**config.mk**
```make
export PLATFORM = asap7
export DESIGN_NAME = pixel_fb_writer
export DESIGN_NICKNAME = d
export VERILOG_FILES = /design/src/rtl/pixel_fb_writer.sv
export SDC_FILE = /design/constraint.sdc
export NUM_CORES = 1
export LEC_CHECK = 0
export BUFFER_PORTS_ARGS = -buffer_cell BUFx2_ASAP7_75t_R
export CAP_MARGIN = 20
export CELL_PAD_IN_SITES_DETAIL_PLACEMENT = 0
export CELL_PAD_IN_SITES_GLOBAL_PLACEMENT = 1
export CORE_UTILIZATION = 44
export CORNER = TC
export DETAILED_ROUTE_END_ITERATION = 6
export PLACE_DENSITY_LB_ADDON = 0.1
export SLEW_MARGIN = 20
export SYNTH_ARGS = -nofsm -noshare
export SYNTH_HDL_FRONTEND = slang
export SYNTH_SLANG_ARGS = --single-unit
```
**constraint.sdc**
```tcl
# times in ps, capacitances in fF
create_clock -name clk -period 500 [get_ports clk]
set_clock_uncertainty 15 [all_clocks]
set_input_delay 25 -clock clk [delete_from_list [all_inputs] [get_ports clk]]
set_output_delay 25 -clock clk [all_outputs]
set_load 0.5 [all_outputs]
```
**src/rtl/pixel_fb_writer.sv**
```systemverilog
// Generic FWFT FIFO: head_dat always shows the oldest entry.
// Latency: a push is visible at head_dat the cycle after it lands in an empty FIFO.
// Backpressure: the caller must not push when full or pop when empty.
module fifo #(
  parameter int W     = 8,
  parameter int DEPTH = 8
) (
  input  logic         clk,
  input  logic         reset,
  input  logic         push_vld,
  input  logic [W-1:0] push_dat,
  input  logic         pop_vld,
  output logic [W-1:0] head_dat,
  output logic         empty,
  output logic         full
);
  localparam int AW = $clog2(DEPTH);

  logic [W-1:0]  ram [DEPTH];
  logic [AW-1:0] rd_ptr, wr_ptr;
  logic [AW:0]   count;

  assign head_dat = ram[rd_ptr];
  assign empty    = (count == '0);
  assign full     = (count == (AW+1)'(DEPTH));

  always_ff @(posedge clk or negedge reset) begin
    if (!reset) begin
      rd_ptr <= '0;
      wr_ptr <= '0;
      count  <= '0;
    end else begin
      if (push_vld) wr_ptr <= wr_ptr + AW'(1);
      if (pop_vld)  rd_ptr <= rd_ptr + AW'(1);
      count <= count + {{AW{1'b0}}, push_vld} - {{AW{1'b0}}, pop_vld};
    end
  end

  always_ff @(posedge clk) begin
    if (push_vld) ram[wr_ptr] <= push_dat;
  end
endmodule

// Framebuffer writer: centred plot coords -> clipped screen addresses -> buffered memory writes; clear sweep.
// Latency: accepted on-screen pixel reaches mem_* one cycle later when the buffer is empty.
// Backpressure: pix_ready low when buffer full, clear pending or sweeping; mem_* held while !mem_ready.
module pixel_fb_writer #(
  parameter int WIDTH      = 320,
  parameter int HEIGHT     = 240,
  parameter int X_ORIGIN   = 160,
  parameter int Y_ORIGIN   = 120,
  parameter int ADDR_W     = 17,
  parameter int COLOR_W    = 8,
  parameter int BG_COLOR   = 0,
  parameter int FIFO_DEPTH = 8
) (
  input  logic               clk,
  input  logic               reset,
  input  logic               pix_valid,
  output logic               pix_ready,
  input  logic [8:0]         x_in,
  input  logic [7:0]         y_in,
  input  logic [COLOR_W-1:0] color,
  input  logic               src_done,
  input  logic               clear_req,
  output logic               mem_we,
  output logic [ADDR_W-1:0]  mem_addr,
  output logic [COLOR_W-1:0] mem_data,
  input  logic               mem_ready,
  output logic               busy,
  output logic [15:0]        clipped_cnt,
  output logic               frame_done
);
  localparam int NPIX = WIDTH * HEIGHT;

  typedef struct packed {
    logic [ADDR_W-1:0]  addr;
    logic [COLOR_W-1:0] data;
  } fb_entry_t;

  typedef enum logic {DRAW, CLEAR} state_t;

  state_t            state, state_nxt;
  logic              clear_pend, clear_pend_nxt;
  logic              done_pend, done_pend_nxt;
  logic              src_done_q;
  logic [ADDR_W-1:0] cnt, cnt_nxt;
  logic [15:0]       clip_nxt;

  logic              fifo_empty, fifo_full, push, pop;
  fb_entry_t         head, entry;
  logic signed [10:0] sx, sy;
  logic              on_screen;

  // Screen y grows downward, math y grows upward.
  assign sx = $signed({{2{x_in[8]}}, x_in}) + $signed(11'(X_ORIGIN));
  assign sy = $signed(11'(Y_ORIGIN)) - $signed({{3{y_in[7]}}, y_in});
  assign on_screen = (sx >= 11'sd0) && (sx < $signed(11'(WIDTH))) &&
                     (sy >= 11'sd0) && (sy < $signed(11'(HEIGHT)));
  assign entry.addr = ADDR_W'(sy[9:0]) * ADDR_W'(WIDTH) + ADDR_W'(sx[9:0]);
  assign entry.data = color;

  fifo #(.W($bits(fb_entry_t)), .DEPTH(FIFO_DEPTH)) u_fifo (
    .clk      (clk),
    .reset    (reset),
    .push_vld (push),
    .push_dat (entry),
    .pop_vld  (pop),
    .head_dat (head),
    .empty    (fifo_empty),
    .full     (fifo_full)
  );

  assign busy = (state == CLEAR) || !fifo_empty || clear_pend;

  always_ff @(posedge clk or negedge reset) begin
    if (!reset) begin
      state       <= DRAW;
      clear_pend  <= 1'b0;
      done_pend   <= 1'b0;
      src_done_q  <= 1'b0;
      cnt         <= '0;
      clipped_cnt <= '0;
    end else begin
      state       <= state_nxt;
      clear_pend  <= clear_pend_nxt;
      done_pend   <= done_pend_nxt;
      src_done_q  <= src_done;
      cnt         <= cnt_nxt;
      clipped_cnt <= clip_nxt;
    end
  end

  always_comb begin
    state_nxt      = state;
    clear_pend_nxt = clear_pend;
    done_pend_nxt  = done_pend;
    cnt_nxt        = cnt;
    clip_nxt       = clipped_cnt;
    pix_ready      = 1'b0;
    mem_we         = 1'b0;
    mem_addr       = '0;
    mem_data       = '0;
    push           = 1'b0;
    pop            = 1'b0;
    frame_done     = 1'b0;
    case (state)
      DRAW: begin
        pix_ready = !fifo_full && !clear_pend;
        mem_we    = !fifo_empty;
        if (!fifo_empty) begin
          mem_addr = head.addr;
          mem_data = head.data;
        end
        pop = !fifo_empty && mem_ready;
        if (pix_valid && pix_ready) begin
          if (on_screen) push = 1'b1;
          else if (clipped_cnt != 16'hFFFF) clip_nxt = clipped_cnt + 16'd1;
        end
        if (clear_req) clear_pend_nxt = 1'b1;
        // Sweep starts only after every buffered pixel has been written.
        if (clear_pend && fifo_empty) begin
          state_nxt = CLEAR;
          cnt_nxt   = '0;
        end
        frame_done = done_pend && fifo_empty && !clear_pend;
      end
      CLEAR: begin
        mem_we   = 1'b1;
        mem_addr = cnt;
        mem_data = COLOR_W'(BG_COLOR);
        if (mem_ready) begin
          cnt_nxt = cnt + ADDR_W'(1);
          if (cnt == ADDR_W'(NPIX - 1)) begin
            state_nxt      = DRAW;
            clear_pend_nxt = 1'b0;
          end
        end
      end
      default: state_nxt = DRAW;
    endcase
    if (src_done && !src_done_q) done_pend_nxt = 1'b1;
    else if (frame_done)         done_pend_nxt = 1'b0;
  end
endmodule
```
; Yosys cells after proc, flatten, opt, wreduce, memory -nomap -nowiden
; Memories as Yosys holds them, arrays and structs flattened.
; Cells that the tools add are included.
[op_classes]
add_sub_neg = 9
multipliers = 1
n_lt_le_gt_ge = 4
eq_ne = 7
n_mux = 26
bitwise_logic = 2
n_reduce_logical = 21
[ops]
columns = op, count
row1 = $pmux W17 S2, 2
row2 = $mux W17, 3
row3 = $add A17 B1 Y17 const B, 1
row4 = $add A17 B10 Y17, 1
row5 = $eq A17 B17 Y1 const B, 1
row6 = $add A16 B1 Y16 const B, 1
row7 = $mux W1, 16
row8 = $ne A16 B16 Y1 const B, 1
row9 = $pmux W8 S2, 1
row10 = $mul A10 B3 Y11 const B, 1
row11 = $add A9 B9 Y10 const B, 1
row12 = $ge A10 B1 Y1 const B, 1
row13 = $logic_and A1 B1 Y1, 10
row14 = $lt A10 B10 Y1 const B, 1
row15 = $ge A9 B1 Y1 const B, 1
row16 = $lt A9 B9 Y1 const B, 1
row17 = $sub A8 B8 Y9 const A, 1
row18 = $mux W8, 1
row19 = $add A3 B1 Y3 const B, 2
row20 = $ne A2 B2 Y1 const B, 3
row21 = $pmux W1 S2, 3
row22 = $add A4 B1 Y4, 1
row23 = $eq A4 B4 Y1 const B, 1
row24 = $logic_not A1 Y1, 4
row25 = other kinds (9), 11
[word_totals]
ff_bits = 47
ram_bits = 200
in_bits = 31
mem_count = 1
[memory_table]
columns = memory, words, word_bits, read_ports, rd_ports_with_merged_regs, write_ports, line_no
row1 = u_fifo.ram, 8, 25, 1, 0, 1, 19  ; logic [W-1:0] ram [DEPTH];

; Depth between registers and ports, before layout
; Gate-level depths: netlist (run 1).
[depth]
depth_word = 10
depth_mapped = 17
mapped_depth_nobuf = 16

; Cells and area by module
; From an unflattened synthesis (run 1), not the netlist that was laid out.
[hier_totals]
cells_unflattened = 1435
hier_area_um2 = 185.239
[modules_own_cells]
columns = module, instances, cells_per_inst, area_per_inst_um2, seq_area_each_um2
row1 = fifo, 1, 1061, 137.037, 62.111
row2 = pixel_fb_writer, 1, 374, 48.201, 14.026

; Worst setup path before layout (run 1)
; No wires, ideal clock.
[synth_path]
path_kind = input -> register
start = input port y_in[3]
end = memory u_fifo.ram[5][23] (netlist name)
setup_ps = 20.0
t_arrival_ps = 533.6
path_slack_ps = -68.7
stages = 14
n_path_buf = 1
path_cell_list = BUFx6f > OA31x2 > XNOR2x2 > XNOR2x2 > FAx1 > FAx1 > AND3x1 > NAND2x1 > AO211x2 > OAI21x1 > NAND2x1 > FAx1 > AND3x1 > AO21x1
[synth_rtl]
columns = element, line_no
row1 = start: declaration, 62  ; input logic [7:0] y_in,
row2 = end: declaration, 19

; Worst setup path after layout (run 1)
[layout_path]
start = register u_fifo.rd_ptr[1]
end = output port mem_addr[5]
[layout_between]
elab_chain_len = 3
[layout_rtl]
columns = element, line_no
row1 = start: declaration, 20  ; logic [AW-1:0] rd_ptr, wr_ptr;
row2 = start signal: assignment, 34  ; if (pop_vld) rd_ptr <= rd_ptr + AW'(1);
row3 = $mem_v2 Z8 W25, --
row4 = $mux W17, 151  ; if (!fifo_empty) begin
row5 = $pmux W17 S2, 147  ; case (state)
row6 = end: declaration, 67  ; output logic [ADDR_W-1:0] mem_addr,
; Every way passes these cells.

==> flow_metrics.env, run 1 <==
export IMPL_outcome="finished, final reports clean"
export IMPL_port_buffer_count=75
export IMPL_grt_usage=0.105
export IMPL_yosysMostFrequentCell="DFFHQNx1"
export IMPL_worst_pin_slew_ps=212
export IMPL_yosysSeqAreaShare=0.408
export IMPL_synth_ff_type="DFFHQNx1"
export IMPL_power_per_cell_area_nw_per_um2=5640
export IMPL_routed_wl_um=4510
export IMPL_worstPathRequired_ps=460
export IMPL_grt_max_degree=76
export IMPL_drc_errors=0
export IMPL_start_util=0.442
export IMPL_netlist_instances=1479
export IMPL_yosysUniqueCellTypes=38
export IMPL_dp_hpwl_um=2930
export IMPL_drive_gt1_frac=0.318
export IMPL_design_area_um2=213
export IMPL_pin_count=76
export IMPL_slew_headroom=0.339
export IMPL_path_clk_slew_ps=16
export IMPL_area_delta_synth_final_pct=14.3
export IMPL_wl_m3_um=2050
export IMPL_min_path_type="in2reg"
export IMPL_drt_pass1_iterations=4
export IMPL_critPathKind="reg2out"
export IMPL_cp_arrival_ps=438
export IMPL_overflow=0
export IMPL_fin_crit_sh=0.956
export IMPL_finalMaxSlewViolations=0
export IMPL_drt_iter0_drc=415
export IMPL_grt_pass1_vias=12300
export IMPL_worst_hold_slack_ps=4.87
export IMPL_yosys_top_cells_count="200 x DFFHQNx1, 195 x AO21x1, 169 x INVx1, 154 x NAND2x1, 117 x AND3x1"
export IMPL_finalHoldViolCount=0
export IMPL_irDropWorstVdd_mv=2.28
export IMPL_root_buffer="BUFx4"
export IMPL_synth_top_area_frac=0.312
export IMPL_critPathMaxFanout=25
export IMPL_rows=76
export IMPL_crit_path_end_kind="output pin"
export IMPL_reg2reg_depth=8
export IMPL_wl_m2_um=1980
export IMPL_async_flop_share=0.190
export IMPL_cts_htree_levels=1
export IMPL_cts_path_max_buffers=3
export IMPL_globalplace_congestion=0.562
export IMPL_drtAntennaViolNets=0
export IMPL_cts_resized=0
export IMPL_final_nets=1743
export IMPL_rsz0062_at_grt="false"
export IMPL_r2r_end="cnt[16]$_DFFE_PN0P_"
export IMPL_vias=13900
export IMPL_yosys_area_top_type="DFFHQNx1"
export IMPL_diodes=0
export IMPL_setup_viol=0
export IMPL_fp_coreArea_um2=422
export IMPL_critPathLaunchType="flop"
export IMPL_die_h_um=22.6
export IMPL_reg2reg_setup_slack_ps=81
export IMPL_cts_buffers=31
export IMPL_clock_sinks=247
export IMPL_leakagePower_nw=211
export IMPL_synthTopCellsByArea="DFFHQNx1 31%, DFFASRHQNx1 9.5%, AO21x1 9.1%, NAND2x1 7.2%, OA211x2 6.3%"
export IMPL_hold_path_depth=6
export IMPL_synth_seq_cells=247
export IMPL_synth_warning_count=1
export IMPL_viasPerCell=7.41
export IMPL_r2r_start="cnt[2]$_DFFE_PN0P_"
export IMPL_clk_latency_ps=104
export IMPL_syn_area_um2=187
export IMPL_hp_start="x_in[7]"
export IMPL_max_freq_ghz=2.09
export IMPL_post_dp_cell_area_um2=199
export IMPL_route_m4_wl_um=384
export IMPL_layout_min_cycle_time_ps=478
export IMPL_grt_first_pass_wirelength_um=6830
export IMPL_holdPathEnd="u_fifo.ram[0][17]$_DFFE_PP_"
export IMPL_routedWlPerCell_um=2.40
export IMPL_max_cap_violations=0
export IMPL_cts_tree="done"
export IMPL_synth_area_per_cell_um2=0.126
export IMPL_fp_dieW_um=22.6
export IMPL_die_area_um2=511
[registers in the layout, indices dropped and copies added (netlist names)]
register	flops
u_fifo.ram	200
cnt	17
clipped_cnt	16
u_fifo.count	4
u_fifo.rd_ptr	3
u_fifo.wr_ptr	3
clear_pend	1
done_pend	1
src_done_q	1
state	1
[critical path, stage by stage, from the launching register on]
cell and delay (ps):
DFFASRHQNx1 63, INVx1 54, BUFx3 59, OA211x2 53, OR3x1 35, AO32x1 41
BUFx2 24
[routing by layer]
metal / up-vias / GRT usage / share of wire
M1: 5384 / - / -
M2: 7735 / 0.272 / 0.44
M3: 686 / 0.200 / 0.46
M4: 96 / 0.0247 / 0.085
M5: 0 / 0.0156 / 0.020
M6: 0 / 0 / 0
M7: - / 0 / 0
[layout make-up]
type,instances,area (um2)
Tie cell,47,2.06
Inverter,169,7.39
Clock inverter,3,0.160
Clock buffer,50,7.12
Sequential cell,247,76.1
Timing Repair Buffer,249,20.6
Multi-Input combinational cell,959,95.6
Fill cell,2288,209
Tap cell,152,4.43
[logic make-up after synthesis]
kind of cell	synth area share
buffers and inverters	0.0802
other	0.000234
adders and majority gates	0.00874
xor gates and xnor gates	0.0415
DFF	0.408
and+or+nand+nor	0.243
AOI/OAI and AO/OA	0.218
[cells in the final DEF, fill, tap and decap left out, types with 3 or more instances in the layout]
| cell type | count |
|---|---|
| AOI21x1 | 10 |
| DFFHQNx1 | 200 |
| XOR2x2 | 8 |
| NAND3x1 | 5 |
| OA211x2 | 101 |
| NOR3x1 | 3 |
| AND3x1 | 117 |
| OR4x1 | 11 |
| XNOR2x1 | 3 |
| XNOR2x2 | 37 |
| AO32x1 | 21 |
| FAx1 | 8 |
| OR5x1 | 9 |
| INVx1 | 171 |
| BUFx3 | 56 |
| OR3x1 | 67 |
| OA21x2 | 47 |
| DFFASRHQNx1 | 47 |
| BUFx2 | 182 |
| AND2x2 | 38 |
| NAND2x1 | 154 |
| OAI21x1 | 13 |
| OR2x2 | 9 |
| BUFx6f | 22 |
| BUFx4 | 3 |
| AND4x1 | 5 |
| BUFx4f | 6 |
| NOR2x1 | 82 |
| AO21x1 | 195 |
| BUFx8 | 28 |
| TIEHIx1 | 47 |
| AND5x1 | 3 |
[report_power, final]
group / switching, mW / internal (mW)
Combinational: 0.0870 / 0.0738
Sequential: 0.00811 / 0.564
Clock: 0.211 / 0.260
[per-stage QoR]
| stage | setup WS (ps) | power [mW] | setup TNS (ps) | utilization | std cells |
|---|---|---|---|---|---|
| floorplan | -56.5 | 0.686 | -379 | - | 1525 |
| global placement | -5.95 | 0.739 | -22.8 | 0.471 | 1723 |
| detailed placement | -15.4 | 0.740 | -61.1 | 0.471 | 1723 |
| CTS | 2.63 | 1.21 | 0 | 0.504 | 1869 |
| global route | 1.86 | 1.24 | 0 | 0.506 | 1876 |
| finish | 22.1 | 1.20 | 0 | 0.506 | 1876 |
[how the worst max path moves through the flow]
stage	startpoint	cells after the start	end	slack (ps)
after global placement	y_in[0]	15	u_fifo.ram[1][23]$_DFFE_PP_	-6
final	u_fifo.rd_ptr[1]$_DFFE_PN0P_	6	mem_addr[5]	22
after CTS	u_fifo.rd_ptr[0]$_DFFE_PN0P_	6	mem_addr[5]	3
after floorplan	y_in[3]	14	u_fifo.ram[5][23]$_DFFE_PP_	-57
after global routing	u_fifo.rd_ptr[1]$_DFFE_PN0P_	6	mem_addr[5]	2
after detailed placement	y_in[0]	15	u_fifo.ram[5][23]$_DFFE_PP_	-15
[repair_timing]
action | CTS | global route
setup buffers | 0 | 2
endpoints found under the hold margin | 183 | 4
hold buffers | 93 | 3
setup endpoints to repair | 0 | 16
No activity file was read; power rests on OpenSTA's default activity.
==> run 2, diff against run 1 <==
Settings changed: RECOVER_POWER from default to 50.
==> flow_metrics.env, run 2 (synthesis results as in run 1) <==
export IMPL_root_buffer="BUFx4"
export IMPL_critPathLaunchType="flop"
export IMPL_multi_input_comb_area_um2=95.5
export IMPL_cts_buffers=31
export IMPL_drtAntennaViolNets=0
export IMPL_reg2reg_depth=9
export IMPL_power_per_cell_area_nw_per_um2=5650
export IMPL_worst_pin_slew_ps=212
export IMPL_min_path_type="in2reg"
export IMPL_rsz0062_at_grt="false"
export IMPL_layout_min_cycle_time_ps=477
export IMPL_hp_start="x_in[7]"
export IMPL_clockPowerShare=0.391
export IMPL_die_area_um2=511
export IMPL_rows=76
export IMPL_irDropWorstVdd_mv=2.27
export IMPL_max_freq_ghz=2.09
export IMPL_fp_dieW_um=22.6
export IMPL_slew_headroom=0.337
export IMPL_finalHoldViolCount=0
export IMPL_cts_htree_levels=1
export IMPL_path_delay_family="buffers and inverters"
export IMPL_outcome="finished, final reports clean"
export IMPL_layout_common_cells="200 x DFFHQNx1, 195 x AO21x1, 194 x BUFx2"
export IMPL_wl_m2_um=1980
export IMPL_pin_count=76
export IMPL_p_switching_mw=0.306
export IMPL_grt_usage=0.105
export IMPL_crit_buf_inv=3
export IMPL_design_area_um2=213
export IMPL_crit_path_end="mem_addr[5]"
export IMPL_fp_coreArea_um2=422
export IMPL_worstPathRequired_ps=460
export IMPL_critPathMaxStageDelay_ps=63
export IMPL_clk_latency_ps=104
export IMPL_top_register="u_fifo.ram"
export IMPL_drt_pass1_iterations=3
export IMPL_finalMaxSlewViolations=0
export IMPL_fill_cells=2285
export IMPL_path_clk_slew_ps=16
export IMPL_p_total_mw=1.20
export IMPL_worst_hold_slack_ps=4.68
export IMPL_diodes=0
export IMPL_port_buffer_count=75
export IMPL_routedWlPerCell_um=2.40
export IMPL_drt_iter0_drc=404
export IMPL_crit_path_end_kind="output pin"
export IMPL_hold_path_depth=6
export IMPL_viasPerCell=7.41
export IMPL_regArea_um2=76.1
export IMPL_r2r_end="u_fifo.ram[6][1]$_DFFE_PP_"
export IMPL_worstSetupPathDepth=6
export IMPL_seq_power_share=0.475
export IMPL_drc_errors=0
export IMPL_globalplace_congestion=0.562
export IMPL_leakagePower_nw=210
export IMPL_area_delta_synth_final_pct=14.2
export IMPL_setup_viol=0
export IMPL_routed_wl_um=4510
export IMPL_p_int_mw=0.898
export IMPL_final_nets=1743
export IMPL_critPathMaxFanout=25
export IMPL_cts_path_max_buffers=3
export IMPL_route_m4_wl_um=383
export IMPL_start_util=0.442
export IMPL_grt_first_pass_wirelength_um=6830
export IMPL_reg2reg_setup_slack_ps=58
export IMPL_fin_crit_sh=0.955
export IMPL_critPathKind="reg2out"
export IMPL_startpoint="u_fifo.rd_ptr[1]$_DFFE_PN0P_"
export IMPL_grt_pass1_vias=12300
export IMPL_wl_m3_um=2050
export IMPL_drive_gt1_frac=0.317
export IMPL_die_h_um=22.6
export IMPL_dp_hpwl_um=2930
export IMPL_grt_max_degree=76
export IMPL_combPwrFrac=0.134
export IMPL_vias=13900
export IMPL_top_regs="u_fifo.ram (200), cnt (17), clipped_cnt (16)"
export IMPL_largest_register_ff_count=200
export IMPL_max_cap_violations=0
export IMPL_cp_arrival_ps=437
export IMPL_post_dp_cell_area_um2=199
export IMPL_overflow=0
export IMPL_clock_sinks=247
export IMPL_path_cells="INVx1 > BUFx3 > OA211x2 > OR3x1 > AO32x1 > BUFx2"
export IMPL_cts_tree="done"
export IMPL_mostFrequentLayoutCell="DFFHQNx1"
export IMPL_r2r_start="u_fifo.count[0]$_DFF_PN0_"
export IMPL_slowest_stage="DFFASRHQNx1"
export IMPL_sw_frac_of_total=0.254
==> run 2: changes by cell type in the layout (fill, tap and decap cells not counted) <==
cell and delta:
BUFx3 -12, NOR2x2 -1, BUFx2 +12, NOR2x1 +1
==> run 2: how the worst min path moves through the flow <==
| stage | end | slack, ps |
|---|---|---|
| 6_report | u_fifo.ram[0][17]$_DFFE_PP_ | 5 |
| 5_1_grt | u_fifo.ram[0][17]$_DFFE_PP_ | 1 |
| 4_1_cts | u_fifo.count[1]$_DFF_PN0_ | 0.3 |
| 3_5_place_dp | src_done_q$_DFF_PN0_ | 17 |
| 3_3_place_gp | src_done_q$_DFF_PN0_ | 17 |
| 2_1_floorplan | clear_pend$_DFFE_PN0P_ | -11 |
==> run 2: worst register-to-register path, delay by kind of cell (launching register included) <==
kind | cells | stage delay, ps
buffers and inverters | 2 | 57
AND/OR/NAND/NOR | 5 | 242
AO/OA/AOI/OAI | 2 | 42
flip-flops | 1 | 69
==> run 2: through the flow <==
stage	std cells	setup TNS [ps]	utilization	setup slack (ps)
after floorplan	1525	-379	-	-56.5
after global placement	1723	-22.8	0.471	-5.95
after detailed placement	1723	-61.1	0.471	-15.4
after CTS	1869	0	0.504	2.63
after global routing	1876	0	0.505	1.65
final	1876	0	0.505	22.6
==> run 2: layer usage <==
layer / track usage / up-vias / part of all wire
M1: - / 5384 / -
M2: 0.272 / 7757 / 0.44
M3: 0.200 / 665 / 0.46
M4: 0.0247 / 95 / 0.085
M5: 0.0156 / 0 / 0.020
M6: 0 / 0 / 0
M7: 0 / - / 0
==> run 2: power groups by stage <==
stage | Combinational (mW) | Sequential, mW | Clock, mW
after CTS | 0.161 | 0.572 | 0.478
after detailed placement | 0.150 | 0.589 | 0
after floorplan | 0.0978 | 0.588 | 0
after global placement | 0.150 | 0.589 | 0
final | 0.161 | 0.572 | 0.471
after global routing | 0.168 | 0.572 | 0.498
==> run 2: final cells by class <==
cell class                 count  area share
clock inverter                 3    0.000752
tap                          152      0.0208
timing repair buffer         249      0.0957
clock buffer                  50      0.0334
tie                           47     0.00964
inverter                     169      0.0347
multi-input combinational    959       0.448
sequential                   247       0.357
==> run 2: repair_timing <==
action | CTS | global route
gates resized for setup | 0 | 0
hold endpoints to repair | 183 | 4
hold buffers | 93 | 3
setup buffers | 0 | 2
setup endpoints to repair | 0 | 16
==> run 3, diff against run 2 <==
Settings changed: ABC_AREA from default to 1, CORE_UTILIZATION 44 to 45.
==> flow_metrics.env, run 3 <==
export IMPL_outcome="finished, final reports clean"
export IMPL_place_ws_ps=-72.5
export IMPL_vias=12500
export IMPL_synth_top_area_frac=0.324
export IMPL_routedWlPerCell_um=2.17
export IMPL_drt_pass1_iterations=3
export IMPL_globalplace_congestion=0.562
export IMPL_worstSetupPathDepth=11
export IMPL_critPathMaxStageDelay_ps=68
export IMPL_drtAntennaViolNets=0
export IMPL_max_cap_violations=0
export IMPL_min_path_type="in2async"
export IMPL_yosys_top_cells_count="262 x AO21x1, 256 x NOR2x1, 200 x DFFHQNx1, 112 x INVx1, 51 x OAI21x1"
export IMPL_port_buffer_count=75
export IMPL_synth_ff_type="DFFHQNx1"
export IMPL_worstPathRequired_ps=577
export IMPL_setup_ws_ps=24.7
export IMPL_async_flop_share=0.190
export IMPL_final_nets=1662
export IMPL_critPathMaxFanout=32
export IMPL_clock_sinks=247
export IMPL_cts_htree_levels=1
export IMPL_top_regs="u_fifo.ram (200), cnt (17), clipped_cnt (16)"
export IMPL_die_area_um2=484
export IMPL_fp_dieW_um=22.0
export IMPL_path_clk_slew_ps=16
export IMPL_yosysMostFrequentCell="AO21x1"
export IMPL_finalMaxSlewViolations=0
export IMPL_netlist_instances=1359
export IMPL_grt_first_pass_wirelength_um=6060
export IMPL_rsz0062_at_grt="false"
export IMPL_slowest_stage="BUFx2"
export IMPL_diodes=0
export IMPL_regArea_um2=76.1
export IMPL_area_delta_synth_final_pct=15.4
export IMPL_cts_buffers=31
export IMPL_reg2reg_depth=11
export IMPL_cts_tree="done"
export IMPL_clk_latency_ps=106
export IMPL_top_register="u_fifo.ram"
export IMPL_slew_headroom=0.278
export IMPL_die_h_um=22.0
export IMPL_synth_seq_cells=247
export IMPL_finalHoldViolCount=0
export IMPL_setup_viol=0
export IMPL_viasPerCell=6.97
export IMPL_root_buffer="BUFx4"
export IMPL_crit_path_end_kind="flop"
export IMPL_cts_path_max_buffers=3
export IMPL_tns_ps=0
export IMPL_leakagePower_nw=195
export IMPL_multi_input_comb_area_um2=91.3
export IMPL_fp_coreArea_um2=393
export IMPL_drt_iter0_drc=253
export IMPL_yosysSeqAreaShare=0.423
export IMPL_cp_arrival_ps=552
export IMPL_layout_common_cells="262 x AO21x1, 257 x NOR2x1, 200 x DFFHQNx1"
export IMPL_drc_errors=0
export IMPL_largest_register_ff_count=200
export IMPL_power_per_cell_area_nw_per_um2=6010
export IMPL_mostFrequentLayoutCell="AO21x1"
export IMPL_layout_min_cycle_time_ps=475
export IMPL_grt_pass1_vias=11500
export IMPL_grt_max_degree=50
export IMPL_worst_pin_slew_ps=231
export IMPL_rows=73
export IMPL_max_freq_ghz=2.10
export IMPL_irDropWorstVdd_mv=1.98
export IMPL_critPathLaunchType="flop"
export IMPL_postLayoutCoreUtil=0.529
export IMPL_worst_hold_slack_ps=0.143
export IMPL_syn_area_um2=180
export IMPL_dp_hpwl_um=2510
export IMPL_critPathKind="reg2reg"
export IMPL_yosysUniqueCellTypes=37
export IMPL_crit_buf_inv=2
export IMPL_pin_count=76
export IMPL_synthTopCellsByArea="DFFHQNx1 32%, AO21x1 13%, NOR2x1 12%, DFFASRHQNx1 9.9%, OAI21x1 3.3%"
export IMPL_fin_crit_sh=0.951
export IMPL_synth_area_per_cell_um2=0.132
export IMPL_overflow=0
export IMPL_start_util=0.458
export IMPL_yosys_area_top_type="DFFHQNx1"
export IMPL_path_cells="AND2x2 > NAND2x1 > OA21x2 > AND2x2 > OA211x2 > NAND2x1 > NOR2x2 > BUFx2 > NOR2x1 > AO21x1 > BUFx2"
export IMPL_path_delay_family="simple AND/OR/NAND/NOR gates"
export IMPL_routed_wl_um=3890
export IMPL_grt_usage=0.0974
export IMPL_drive_gt1_frac=0.271
export IMPL_fill_cells=2204
export IMPL_synth_warning_count=1
[run 3: changes by cell type in the layout (fill, tap and decap cells not counted), sizes merged, moves of 38 or more]
cell,delta
AO21,+67
NAND2,-99
OA211,-93
AND3,-91
INV,-53
OR3,-39
AOI21,+40
OAI21,+38
NOR2,+182
[run 3: power by group]
group / total, mW / switching (mW) / leakage, nW / internal [mW]
clock network: 0.504 / 0.214 / 10.6 / 0.290
logic: 0.175 / 0.0961 / 134 / 0.0788
registers: 0.569 / 0.00380 / 50.3 / 0.565
[run 3: worst paths after layout]
path | startpoint | to | slack (ps)
min | reset | clipped_cnt[15]$_DFFE_PN0P_ | 0.1
min reg2reg | cnt[13]$_DFFE_PN0P_ | cnt[13]$_DFFE_PN0P_ | 43
max | u_fifo.count[1]$_DFF_PN0_ | u_fifo.ram[1][9]$_DFFE_PP_ | 25
max reg2reg | u_fifo.count[1]$_DFF_PN0_ | u_fifo.ram[1][9]$_DFFE_PP_ | 25
max in group asynchronous | reset | cnt[6]$_DFFE_PN0P_ | 407
min in group clk | x_in[6] | u_fifo.ram[2][14]$_DFFE_PP_ | 6
[run 3: area by class of cell]
cell class,count,area share
inverter,115,0.0248
clock buffer,50,0.0369
timing repair buffer,264,0.0997
tap,146,0.0205
clock inverter,4,0.00162
multi-input combinational,917,0.440
sequential,247,0.367
tie,47,0.00990
[run 3: per-layer routing]
layer / vias to the layer above / wire (um) / GRT usage
M7: - / 0 / 0
M6: 0 / 0 / 0
M5: 0 / 94 / 0.0198
M4: 89 / 266 / 0.0163
M3: 491 / 1830 / 0.192
M2: 6909 / 1700 / 0.247
M1: 4992 / - / -
[run 3: cells by family after synthesis]
logic type,count (synthesis),share of synthesized area
compound gates,456,0.257
fa+ha+maj,8,0.00908
simple gates,423,0.216
other cells,1,0.000243
flops,247,0.423
buf+inv,194,0.0678
xor+xnor,30,0.0268
[run 3: worst reg2reg max path, stage delays in order, from the launching register on]
cell	delay, ps
DFFASRHQNx1	65
AND2x2	31
NAND2x1	10
OA21x2	28
AND2x2	24
OA211x2	52
NAND2x1	63
NOR2x2	23
BUFx2	68
NOR2x1	44
AO21x1	20
BUFx2	18
[run 3: per-stage QoR]
step / instance area (um2) / power [mW] / cells
2_1_floorplan: 182 / 0.688 / 1405
3_3_place_gp: 193 / 0.750 / 1632
3_5_place_dp: 193 / 0.751 / 1632
4_1_cts: 208 / 1.26 / 1784
5_1_grt: 208 / 1.29 / 1790
6_report: 208 / 1.25 / 1790
[run 3: repair_timing]
item                                    CTS  global route
endpoints found under the setup margin    2            24
hold buffers                             98             5
hold endpoints to repair                179            21
setup buffers                             0             1
gates resized for setup                   1             1
